File: src/rtl/mult_product_accumulator_if.sv
// mult_product_accumulator_if: product input stream, flush and result handshake bundle
//   master: drives in_valid/in_data/flush/out_ready, observes in_ready and the result
//   slave : the accumulator side of the same signals
interface mult_product_accumulator_if #(
    parameter int W     = 16,
    parameter int ACC_W = 18
);
    logic             in_valid;
    logic             in_ready;
    logic [W-1:0]     in_data;
    logic             flush;
    logic             out_valid;
    logic             out_ready;
    logic [ACC_W-1:0] out_data;
    logic [3:0]       out_count;
    logic             out_ovf;
    modport master (
        output in_valid, in_data, flush, out_ready,
        input  in_ready, out_valid, out_data, out_count, out_ovf
    );
    modport slave (
        input  in_valid, in_data, flush, out_ready,
        output in_ready, out_valid, out_data, out_count, out_ovf
    );
endinterface

File: src/rtl/mult_product_accumulator.sv
// mult_product_accumulator: sums CNT unsigned products (or fewer on flush) into one held frame result
//   clk : rising-edge clock
//   rst : synchronous active-low reset
//   bus : slave side of mult_product_accumulator_if (product stream in, frame result out)
module mult_product_accumulator #(
    parameter int W     = 16,
    parameter int CNT   = 4,
    parameter int ACC_W = 18
) (
    input logic clk,
    input logic rst,
    mult_product_accumulator_if.slave bus
);
    typedef enum logic {ACCUM, DONE} state_t;
    state_t           r_state;
    state_t           w_next;
    logic [ACC_W-1:0] r_acc;
    logic [3:0]       r_count;
    logic             r_ovf;
    logic             w_accept;
    logic             w_close;
    logic [ACC_W:0]   w_sum;
    logic [3:0]       w_count_nxt;
    assign w_accept    = bus.in_valid && r_state == ACCUM;
    assign w_sum       = {1'b0, r_acc} + {{(ACC_W + 1 - W){1'b0}}, bus.in_data};
    assign w_count_nxt = r_count + 4'd1;
    // flush on an empty frame with nothing arriving is a no-op
    assign w_close     = (w_accept && w_count_nxt == 4'(CNT)) ||
                         (bus.flush && (r_count != 4'd0 || bus.in_valid));
    always_ff @(posedge clk) begin
        if (!rst) r_state <= ACCUM;
        else      r_state <= w_next;
    end
    always_comb begin
        w_next = (r_state == ACCUM) ? (w_close ? DONE : ACCUM) : (bus.out_ready ? ACCUM : DONE);
    end
    always_ff @(posedge clk) begin
        if (!rst || (r_state == DONE && bus.out_ready)) begin
            r_acc   <= '0;
            r_count <= '0;
            r_ovf   <= 1'b0;
        end else if (w_accept) begin
            r_acc   <= w_sum[ACC_W-1:0];
            r_count <= w_count_nxt;
            r_ovf   <= r_ovf | w_sum[ACC_W];
        end
    end
    // outputs are forced to their idle values while reset is held, before the first edge
    always_comb begin
        bus.in_ready  = !rst || r_state == ACCUM;
        bus.out_valid = rst && r_state == DONE;
        bus.out_data  = rst ? r_acc : '0;
        bus.out_count = rst ? r_count : 4'd0;
        bus.out_ovf   = rst && r_ovf;
    end
endmodule

File: src/flat_wrapper.sv
// flat-port wrapper written by rule: the top's interface ports become plain ports
module mult_product_accumulator_flat 
#(
    parameter int W     = 16,
    parameter int CNT   = 4,
    parameter int ACC_W = 18
)
  (clk, rst, bus_in_valid, bus_in_data, bus_flush, bus_out_ready, bus_in_ready, bus_out_valid, bus_out_data, bus_out_count, bus_out_ovf);
  mult_product_accumulator_if #(.W(W), .ACC_W(ACC_W)) bus_i ();
  input logic clk;
  input logic rst;
  input wire logic [$bits(bus_i.in_valid)-1:0] bus_in_valid;
  input wire logic [$bits(bus_i.in_data)-1:0] bus_in_data;
  input wire logic [$bits(bus_i.flush)-1:0] bus_flush;
  input wire logic [$bits(bus_i.out_ready)-1:0] bus_out_ready;
  output wire logic [$bits(bus_i.in_ready)-1:0] bus_in_ready;
  output wire logic [$bits(bus_i.out_valid)-1:0] bus_out_valid;
  output wire logic [$bits(bus_i.out_data)-1:0] bus_out_data;
  output wire logic [$bits(bus_i.out_count)-1:0] bus_out_count;
  output wire logic [$bits(bus_i.out_ovf)-1:0] bus_out_ovf;
  assign bus_i.in_valid = bus_in_valid;
  assign bus_i.in_data = bus_in_data;
  assign bus_i.flush = bus_flush;
  assign bus_i.out_ready = bus_out_ready;
  assign bus_in_ready = bus_i.in_ready;
  assign bus_out_valid = bus_i.out_valid;
  assign bus_out_data = bus_i.out_data;
  assign bus_out_count = bus_i.out_count;
  assign bus_out_ovf = bus_i.out_ovf;
  mult_product_accumulator #(.W(W), .CNT(CNT), .ACC_W(ACC_W)) u_core (.clk(clk), .rst(rst), .bus(bus_i));
endmodule
File: config.mk
export PLATFORM = ihp-sg13g2
export DESIGN_NAME = mult_product_accumulator_flat
export DESIGN_NICKNAME = d
export VERILOG_FILES = /design/src/rtl/mult_product_accumulator_if.sv /design/src/rtl/mult_product_accumulator.sv /design/src/flat_wrapper.sv
export SDC_FILE = /design/constraint.sdc
export NUM_CORES = 1
export LEC_CHECK = 0
export ABC_AREA = 1
export ABC_CLOCK_PERIOD_IN_PS = 1500
export BUFFER_PORTS_ARGS = -buffer_cell sg13g2_buf_1
export CAP_MARGIN = 20
export CORE_MARGIN = 35
export CORE_UTILIZATION = 40
export CTS_CLUSTER_DIAMETER = 200
export DETAILED_ROUTE_END_ITERATION = 8
export GPL_TIMING_DRIVEN = 0
export SLEW_MARGIN = 0
export SYNTH_ARGS = -nofsm -noshare
export SYNTH_HDL_FRONTEND = slang
export SYNTH_SLANG_ARGS = --single-unit
File: constraint.sdc
create_clock -name clk -period 1.5 [get_ports clk]
set_input_delay 0.075 -clock clk [delete_from_list [all_inputs] [get_ports clk]]
set_output_delay 0.075 -clock clk [all_outputs]
set_load 0.02 [all_outputs]
==> summary.md, run 1 <==
| Metric | Value |
|---|---|
| Status | complete, but fails checks |
| Failing checks | setup timing |
| H-tree Lvls | 2 |
| Top layer in use | Metal4 |
| Worst slew pin tran | 0.472 ns |
| Root buffer cell | buf_4 |
| CORE AREA | 0.00780 mm^2 |
| Leak | 0.241 uW |
| Synth Cell Area | 0.00326 mm^2 |
| Setup ws final | -0.237 ns |
| Worst Setup Start Kind | flip-flop |
| Largest net degree at the start of global routing | 9 |
| DR vias/cell | 4.88 |
| Crit path time final | 1.74 ns |
| DIE AREA | 0.0257 mm^2 |
| # IOs | 46 |
| Cts-stage hold buffer count | 0 |
| Most frequent cells after synthesis | nand2_1, inv_1, a21oi_1, dfrbpq_1 |
| CTS tree | done |
| Most common cell in the synthesized netlist | nand2_1 |
| Total CTS buffers | 5 |
| # Taps | 0 |
| Hold Vio Cnt, Final | 0 |
| Power Total | 1670 uW |
| Metal3 wire len | 3330 um |
| Multi-input logic area | 0.00180 mm^2 |
| Slack of the worst reg-to-reg path | -0.24 ns |
| CP max stage cell | dfrbpq_2 |
| R2R Path Start | u_core.r_acc[0]$_SDFFE_PP0P_ |
| Seq cells post-synth | 24 |
| Final Max Slew Viols | 0 |
| RSZ-0062 raised after global routing | true |
| Clock sinks | 24 |
| WL/cell | 19.8 um |
| Area leader, netlist | dfrbpq_1 |
| Worst Setup SP | u_core.r_acc[0]$_SDFFE_PP0P_ |
| Initial core utilization | 41.8% |
| FF-to-FF End | u_core.r_acc[15]$_SDFFE_PP0P_ |
| Pre-antenna DRT Iters | 4 |
| Crit-path cells | nand2_2, o21ai_1, nand2_2, nand3_1, nand3_1, nand2_2, nand2_2, nand2b_2, nand3_1, nand2b_2, nand3_1, nand2b_2, nand3b_1, nand2b_2, nand3_1, buf_1, nand4_1, a21oi_2 |
| Via count | 1858 |
| Worst skew pair latency | 0.20 ns |
| Mapped Cells | 272 |
| Flip-flop and latch area | 0.00118 mm^2 |
| Row cnt | 23 |
| CTS clk-pin slew, worst paths | 0.05 ns |
| Cell Pwr Density | 405 mW/mm^2 |
| Crit path capture type | flip-flop |
| Post-route DRC | 0 |
| Fillers | 486 |
| CP endpoint | u_core.r_acc[15]$_SDFFE_PP0P_ |
| Vias in the first global route | 1916 |
| Worst slew margin | 81.2% |
| Die W | 160 um |
| Setup Skew | 0.00923 ns |
| CP max stage delay | 0.19 ns |
| Syn_area_per_cell | 12.0 um^2 |
| Peak supply drop | 4.37 mV |
| Most frequent CP cell | nand3_1 |
| RD Place Congestion | 0.509 |
| Crit path arrival time | 1.82 ns |
| WL final | 7550 um |
| Inst Count DP | 345 |
| Top cells by area, synth | dfrbpq_1, nand2_1, inv_1 |
| Main synth FF type | dfrbpq_1 |
| CP Max Fanout | 2 |
| First-pass GRT wire length | 12000 um |
| Die height | 160 um |
| PortBufs | 44 |
| Worst Path Required | 1.58 ns |
| Placed Area | 0.00379 mm^2 |
| Max Clk Rate | 576 MHz |
| Initial antenna violation count | 0 |
| Total global-route track usage | 4.08% |
| Area grow syn2layout | 26.9% |
| DP Wirelength | 5940 um |
| Nets | 402 |
| Post-synthesis sequential area ratio | 36.1% |
| Metal4 wire length | 123 um |
| Tcrit/Tclk final | 116% |
| Max-fanout violation count | 0 |
| Global route overflow | 0 |
| Setup Viol. Count Final | 8 |
| Share of the synthesized area in the top cell type | 36.1% |
| Kind of critical path | reg -> reg |
| Reg2reg path depth | 18 |
| Post-route insts no fill | 381 |
| Synth unique cells | 26 |
| Post-route ant nets | 0 |
| Synth warnings | 1 |
| Layout cell share with drive strength beyond 1 | 10.8% |
| DRT iter0 DRCs | 93 |
| Final instance area | 0.00414 mm^2 |
| Antenna cells | 0 |
| Clock Path Buffers | 2 |
| Metal2 WL | 4100 um |
| # Max-Cap Violations | 0 |
| HP Class | in -> reg |
==> cells in the final DEF, fill, tap and decap left out, types with 5 or more instances in the layout <==
master	Yosys	routed
xnor2_1	8	8
o21ai_1	17	17
or2_2	5	5
buf_4	0	5
nand2_1	76	69
dfrbpq_1	24	21
nand2_2	5	12
buf_1	5	84
tiehi	1	24
nor2_1	17	17
nor3_1	7	7
a21oi_1	24	22
inv_1	43	43
nand3_1	9	9
==> metal layers <==
| layer | up-vias | track usage [%] |
|---|---|---|
| Metal5 | - | 0 |
| Metal4 | 0 | 0 |
| Metal3 | 28 | 6.49 |
| Metal2 | 778 | 10.2 |
| Metal1 | 1052 | - |
==> critical path: cells and delay by family (launching register included) <==
family	cells	cell delay [ns]
AOI/OAI and AO/OA	2	0.20
buffers and inverters	1	0.09
DFF	1	0.19
and+or+nand+nor	15	1.15
==> layout make-up <==
type | instances | area share [%]
Buffer | 7 | 2.02
Clock buffer | 7 | 2.11
Inverter | 43 | 5.66
Multi-Input combinational cell | 197 | 43.5
Sequential cell | 24 | 28.6
Tie cell | 24 | 4.21
Timing Repair Buffer | 79 | 14.0
==> repair_timing <==
item,in CTS,in global routing
pin swaps,6,6
gates cloned,0,0
setup endpoints to repair,8,11
setup buffers,32,6
gates resized for setup,6,7
==> report_power, final <==
| part | switching [uW] | internal [uW] |
|---|---|---|
| Sequential | 32.6 | 936 |
| Clock | 151 | 138 |
| Combinational | 236 | 180 |
| Total | 419 | 1250 |
==> cells by family (layout without fill, tap and decap cells) <==
logic type	count (synthesis)	in the layout	share of synthesized area (%)
DFF	24	24	36.1
buffers and inverters	50	136	9.74
AOI/OAI and AO/OA	43	43	12.3
xor gates and xnor gates	12	12	5.35
and+or+nand+nor	142	142	36.3
other	1	24	0.223
==> state kept, by name (all words and copies together), names as in the netlist <==
| name | count |
|---|---|
| u_core.r_ovf | 1 |
| u_core.r_acc | 18 |
| u_core.r_state | 1 |
| u_core.r_count | 4 |
==> worst min path at each step <==
stage              start                         to  slack, ns  cells past startpoint
4_1_cts        bus_flush  u_core.r_state$_SDFF_PN0_       0.05                      3
3_3_place_gp   bus_flush  u_core.r_state$_SDFF_PN0_       0.26                      3
2_1_floorplan  bus_flush  u_core.r_state$_SDFF_PN0_       0.20                      2
5_1_grt        bus_flush  u_core.r_state$_SDFF_PN0_       0.06                      3
6_report       bus_flush  u_core.r_state$_SDFF_PN0_       0.06                      3
3_5_place_dp   bus_flush  u_core.r_state$_SDFF_PN0_       0.27                      3
==> per-stage QoR <==
stage               setup TNS (ns)  utilization (%)  hold WS, ns  worst slack, ns
floorplan                  -0.0495                -        0.200          -0.0394
global placement             -1.10             48.0        0.264           -0.233
detailed placement           -1.36             48.6        0.268           -0.277
CTS                          -1.15             52.9       0.0534           -0.194
global route                 -2.66             53.0       0.0601           -0.404
finish                       -1.12             53.0       0.0611           -0.237
Note: power is estimated with default switching activity, not from simulation.
==> run 2, diff against run 1 <==
- ABC_CLOCK_PERIOD_IN_PS: 1500 -> 1800
- PLACE_DENSITY_LB_ADDON: unset -> 0.12
- clock period: 1.5 -> 1.8 ns (I/O delays scaled with it)
==> run 2 against run 1 <==
Net effect: the flow now finishes without violations; first-iteration DRC count down 19%; clock skew up 0.0011 ns; sequential power down 17%; clock power down 21%; power down 19%; hold slack better by 0.031 ns; largest power group unchanged; critical endpoint is now u_core.r_acc[13]$_SDFFE_PP0P_; critical path depth down 1; highest routed layer unchanged.
==> summary.md, run 2 (same netlist as run 1, synthesis figures left out) <==
| Metric | Value |
|---|---|
| Status | complete, no violations |
| Cts-stage hold buffer count | 0 |
| Die height | 160 um |
| Top layer in use | Metal4 |
| RD Place Congestion | 0.515 |
| Crit path arrival time | 1.83 ns |
| Clock sinks | 24 |
| Worst Setup SP | u_core.r_acc[2]$_SDFFE_PP0P_ |
| CTS tree | done |
| Final Max Slew Viols | 0 |
| Global route overflow | 0 |
| Metal2 WL | 3910 um |
| Metal3 wire len | 3180 um |
| CP endpoint | u_core.r_acc[13]$_SDFFE_PP0P_ |
| Crit path capture type | flip-flop |
| DRT iter0 DRCs | 75 |
| Leak | 0.247 uW |
| Hold Vio Cnt, Final | 0 |
| CORE AREA | 0.00780 mm^2 |
| Setup Skew | 0.0103 ns |
| PortBufs | 44 |
| WL/cell | 19.9 um |
| Worst slew pin tran | 0.466 ns |
| FF-to-FF End | u_core.r_acc[13]$_SDFFE_PP0P_ |
| Antenna cells | 0 |
| DR vias/cell | 4.82 |
| Nets | 386 |
| Most common cell after layout, fill and taps aside | nand2_1 |
| Vias in the first global route | 1830 |
| Share of the core filled with cells | 51.3% |
| Tcrit/Tclk final | 96.7% |
| Setup Viol. Count Final | 0 |
| Final instance area | 0.00400 mm^2 |
| Max Clk Rate | 574 MHz |
| Worst Path Required | 1.89 ns |
| Worst slew margin | 81.4% |
| Slack of the worst reg-to-reg path | 0.06 ns |
| HP Class | in -> reg |
| Fillers | 508 |
| Via count | 1751 |
| H-tree Lvls | 2 |
| DP Wirelength | 5930 um |
| CTS clk-pin slew, worst paths | 0.05 ns |
| DIE AREA | 0.0257 mm^2 |
| Total global-route track usage | 3.79% |
| # Taps | 0 |
| Layout cell share with drive strength beyond 1 | 10.5% |
| # IOs | 46 |
| RSZ-0062 raised after global routing | true |
| Crit path time final | 1.74 ns |
| Area grow syn2layout | 22.8% |
| CP Max Fanout | 4 |
| Biggest regs | u_core.r_acc: 18 flops, u_core.r_count: 4 flops |
| Placed Area | 0.00379 mm^2 |
| Most flop-heavy register | u_core.r_acc |
| Total CTS buffers | 5 |
| First-pass GRT wire length | 11100 um |
| Pre-antenna DRT Iters | 4 |
| Largest net degree at the start of global routing | 9 |
| Die W | 160 um |
| Row cnt | 23 |
| Initial core utilization | 41.8% |
| Reg2reg path depth | 17 |
| Commonest cells after routing, fill and taps aside | nand2_1, buf_1, inv_1 |
| Clock Path Buffers | 2 |
| R2R Path Start | u_core.r_acc[2]$_SDFFE_PP0P_ |
| Root buffer cell | buf_4 |
| WL final | 7230 um |
| Hold Path Depth | 3 |
| Post-route ant nets | 0 |
| Hold path startpoint | bus_flush |
| Post-route DRC | 0 |
| Cell Pwr Density | 339 mW/mm^2 |
| Metal4 wire length | 136 um |
| Worst skew pair latency | 0.20 ns |
| Max reg flops | 18 |
| Worst Setup Start Kind | flip-flop |
| Max-fanout violation count | 0 |
| Peak supply drop | 4.13 mV |
| Initial antenna violation count | 0 |
| Power Total | 1360 uW |
| Kind of critical path | reg -> reg |
| # Max-Cap Violations | 0 |
-- run 2: worst min path at each step --
| stage | endpoint | slack [ns] |
|---|---|---|
| 3_3_place_gp | u_core.r_state$_SDFF_PN0_ | 0.29 |
| 3_5_place_dp | u_core.r_state$_SDFF_PN0_ | 0.29 |
| 5_1_grt | u_core.r_state$_SDFF_PN0_ | 0.10 |
| 2_1_floorplan | u_core.r_state$_SDFF_PN0_ | 0.21 |
| 4_1_cts | u_core.r_state$_SDFF_PN0_ | 0.08 |
| 6_report | u_core.r_state$_SDFF_PN0_ | 0.09 |
-- run 2: stage by stage --
step	hold slack (ns)	setup TNS [ns]	cells	setup slack (ns)
3_5_place_dp	0.294	-0.000545	345	-0.000545
6_report	0.0920	0	363	0.0592
3_3_place_gp	0.291	0	339	0.0168
5_1_grt	0.104	-0.562	363	-0.140
4_1_cts	0.0834	0	351	0.0224
2_1_floorplan	0.215	0	295	0.238
-- run 2: critical path, stage by stage, from the launching register on --
cell	delay [ns]
dfrbpq_1	0.22
xor2_1	0.18
nand2_2	0.08
nand3_1	0.06
nand3_1	0.13
nand2_2	0.06
nand2_2	0.06
nand2b_2	0.04
nand3_1	0.11
nand2b_2	0.05
nand3_1	0.12
nand2b_2	0.06
nand3b_1	0.12
nand2b_2	0.06
buf_1	0.08
nand2_2	0.05
xnor2_1	0.09
a21oi_1	0.06
-- run 2: cell type report --
cell class | count | area, um^2 | area share, %
plain buffers | 7 | 83.5 | 2.09
clock buffers | 5 | 72.6 | 1.81
flip-flops and latches | 24 | 1180 | 29.5
multi-input cells | 197 | 1800 | 45.0
inverters | 43 | 234 | 5.85
repair buffers | 63 | 457 | 11.4
tie cells | 24 | 174 | 4.35
-- run 2: power breakdown --
part | switching [uW] | internal [uW]
Clock | 124 | 103
Combinational | 186 | 135
Sequential | 28.1 | 780
-- run 2: metal layers --
metal | vias to the layer above | global-route usage, %
Metal5 | - | 0
Metal4 | 0 | 0
Metal3 | 16 | 6.10
Metal2 | 712 | 9.40
Metal1 | 1023 | -
-- run 2: repair_timing --
item,CTS,global route
endpoints found under the setup margin,2,5
setup buffers,1,12
endpoints found under the hold margin,0,0
gates resized for setup,0,12
pin swaps,1,6
==> run 3, diff against run 2 <==
- CORE_MARGIN: 35 -> 22
- CTS_BUF_LIST: unset -> sg13g2_buf_4 sg13g2_buf_8
==> run 3 against run 2 <==
Net effect: wire length fell by 8.2%; fmax shrank 0.34%; clock skew shrank 0.0063 ns; register-to-register slack about the same; sequential share of layout area is 0.23 points higher.
==> summary.md, run 3 (same netlist as run 1, synthesis figures left out) <==
| Metric | Value |
|---|---|
| Worst slew pin tran | 0.462 ns |
| CP max stage cell | dfrbpq_1 |
| CP Max Fanout | 4 |
| Final Max Slew Viols | 0 |
| Worst slew margin | 81.6% |
| DIE AREA | 0.0180 mm^2 |
| Setup Skew | 0.00401 ns |
| CP max stage delay | 0.22 ns |
| RSZ-0062 raised after global routing | true |
| Root buffer cell | buf_4 |
| Setup ws final | 0.0533 ns |
| Hold Vio Cnt, Final | 0 |
| Crit-path cells | xor2_1, nand2_2, nand3_1, nand3_1, buf_1, nand2_2, nand2_2, nand2b_2, nand3_1, nand2b_2, nand3_1, nand2b_2, nand3b_1, nand2b_2, nand3_1, nand2_1, a21oi_2, a21oi_2 |
| Slack of the worst reg-to-reg path | 0.05 ns |
| Power Total | 1340 uW |
| Leak | 0.247 uW |
| WL final | 6630 um |
| Initial antenna violation count | 0 |
| Worst Path Required | 1.88 ns |
| DP Wirelength | 5280 um |
| Post-route ant nets | 0 |
| Pre-antenna DRT Iters | 4 |
| Crit path capture type | flip-flop |
| WL/cell | 18.4 um |
| Via count | 1753 |
| Max reg flops | 18 |
| Most frequent CP cell | nand3_1 |
| Clock sinks | 24 |
| Cell Pwr Density | 338 mW/mm^2 |
| DR vias/cell | 4.87 |
| Commonest cells after routing, fill and taps aside | nand2_1, buf_1, inv_1 |
| Most flop-heavy register | u_core.r_acc |
| Largest net degree at the start of global routing | 9 |
| Cts-stage hold buffer count | 0 |
| Most common cell after layout, fill and taps aside | nand2_1 |
| Die height | 134 um |
| Worst Setup Start Kind | flip-flop |
| Setup Viol. Count Final | 0 |
| HP Class | in -> reg |
| Layout cell share with drive strength beyond 1 | 10.0% |
| Crit path time final | 1.75 ns |
| CTS tree | done |
| Vias in the first global route | 1825 |
| CTS clk-pin slew, worst paths | 0.05 ns |
| Crit path arrival time | 1.82 ns |
| CORE AREA | 0.00780 mm^2 |
| Initial core utilization | 41.8% |
| Kind of critical path | reg -> reg |
| DRT iter0 DRCs | 82 |
| # Max-Cap Violations | 0 |
| Fillers | 519 |
| Area grow syn2layout | 21.8% |
| DP Worst Slack | 0.00759 ns |
| Global route overflow | 0 |
| Tcrit/Tclk final | 97.0% |
| Total CTS buffers | 5 |
| Max-fanout violation count | 0 |
| Row cnt | 23 |
| H-tree Lvls | 2 |
| Peak supply drop | 2.24 mV |
| Post-route DRC | 0 |
| Final instance area | 0.00397 mm^2 |
| # Taps | 0 |
| Status | complete, no violations |
| Nets | 383 |
| Share of the core filled with cells | 50.9% |
| Total global-route track usage | 5.22% |
| Die W | 134 um |
| # IOs | 46 |
| Biggest regs | u_core.r_acc: 18 flops, u_core.r_count: 4 flops |
| Placed Area | 0.00379 mm^2 |
| Clock Path Buffers | 2 |
| PortBufs | 44 |
| First-pass GRT wire length | 10500 um |
| RD Place Congestion | 0.492 |
| Max Clk Rate | 572 MHz |
| Antenna cells | 0 |
| Worst skew pair latency | 0.20 ns |
| Final hold slack | 0.0917 ns |
==> run 3: cell count changes in the layout (fill, tap and decap cells not counted) <==
cell,before,now
buf_1,68,65
nand2_2,12,11
nand2_1,69,70
a21oi_2,3,2
a21oi_1,23,24
==> run 3: routing by layer <==
metal,vias to the layer above,track usage (%),wire (um)
Metal1,1016,-,-
Metal4,0,0,64
Metal2,723,13.3,3680
Metal3,14,8.23,2890
Metal5,-,0,0
==> run 3: area by class of cell <==
type	instances	area (um^2)	share of cell area [%]
Buffer	7	83.5	2.10
Clock buffer	5	72.6	1.83
Inverter	43	234	5.90
Multi-Input combinational cell	197	1790	45.1
Sequential cell	24	1180	29.7
Tie cell	24	174	4.39
Timing Repair Buffer	60	435	11.0
==> run 3: per-stage QoR <==
stage               setup TNS (ns)  instances
floorplan                        0        295
global placement                 0        339
detailed placement               0        345
CTS                              0        351
global route                -0.425        360
finish                           0        360
==> run 3: power breakdown <==
group | switching, uW | internal (uW)
Combinational | 182 | 131
Sequential | 27.3 | 780
Clock | 121 | 103
Total | 330 | 1010
==> run 3: what timing repair did <==
item                       4_1_cts  5_1_grt
pin swaps                        1        6
setup buffers                    1        9
gates cloned                     0        0
setup endpoints to repair        1        6
resized for setup                0       10
==> run 3: worst max-delay path, delay by kind of cell, from the launching register on <==
kind,cells,cell delay (ns)
AO/OA/AOI/OAI,2,0.13
XOR/XNOR,1,0.17
buffers and inverters,1,0.10
flip-flops,1,0.22
AND/OR/NAND/NOR,14,1.03
==> run 3: final timing paths <==
path	startpoint	to	cells after the start
max reg2reg	u_core.r_acc[2]$_SDFFE_PP0P_	u_core.r_acc[15]$_SDFFE_PP0P_	18
min	bus_flush	u_core.r_state$_SDFF_PN0_	3
min reg2reg	u_core.r_ovf$_SDFFE_PP0P_	u_core.r_ovf$_SDFFE_PP0P_	2
max	u_core.r_acc[2]$_SDFFE_PP0P_	u_core.r_acc[15]$_SDFFE_PP0P_	18
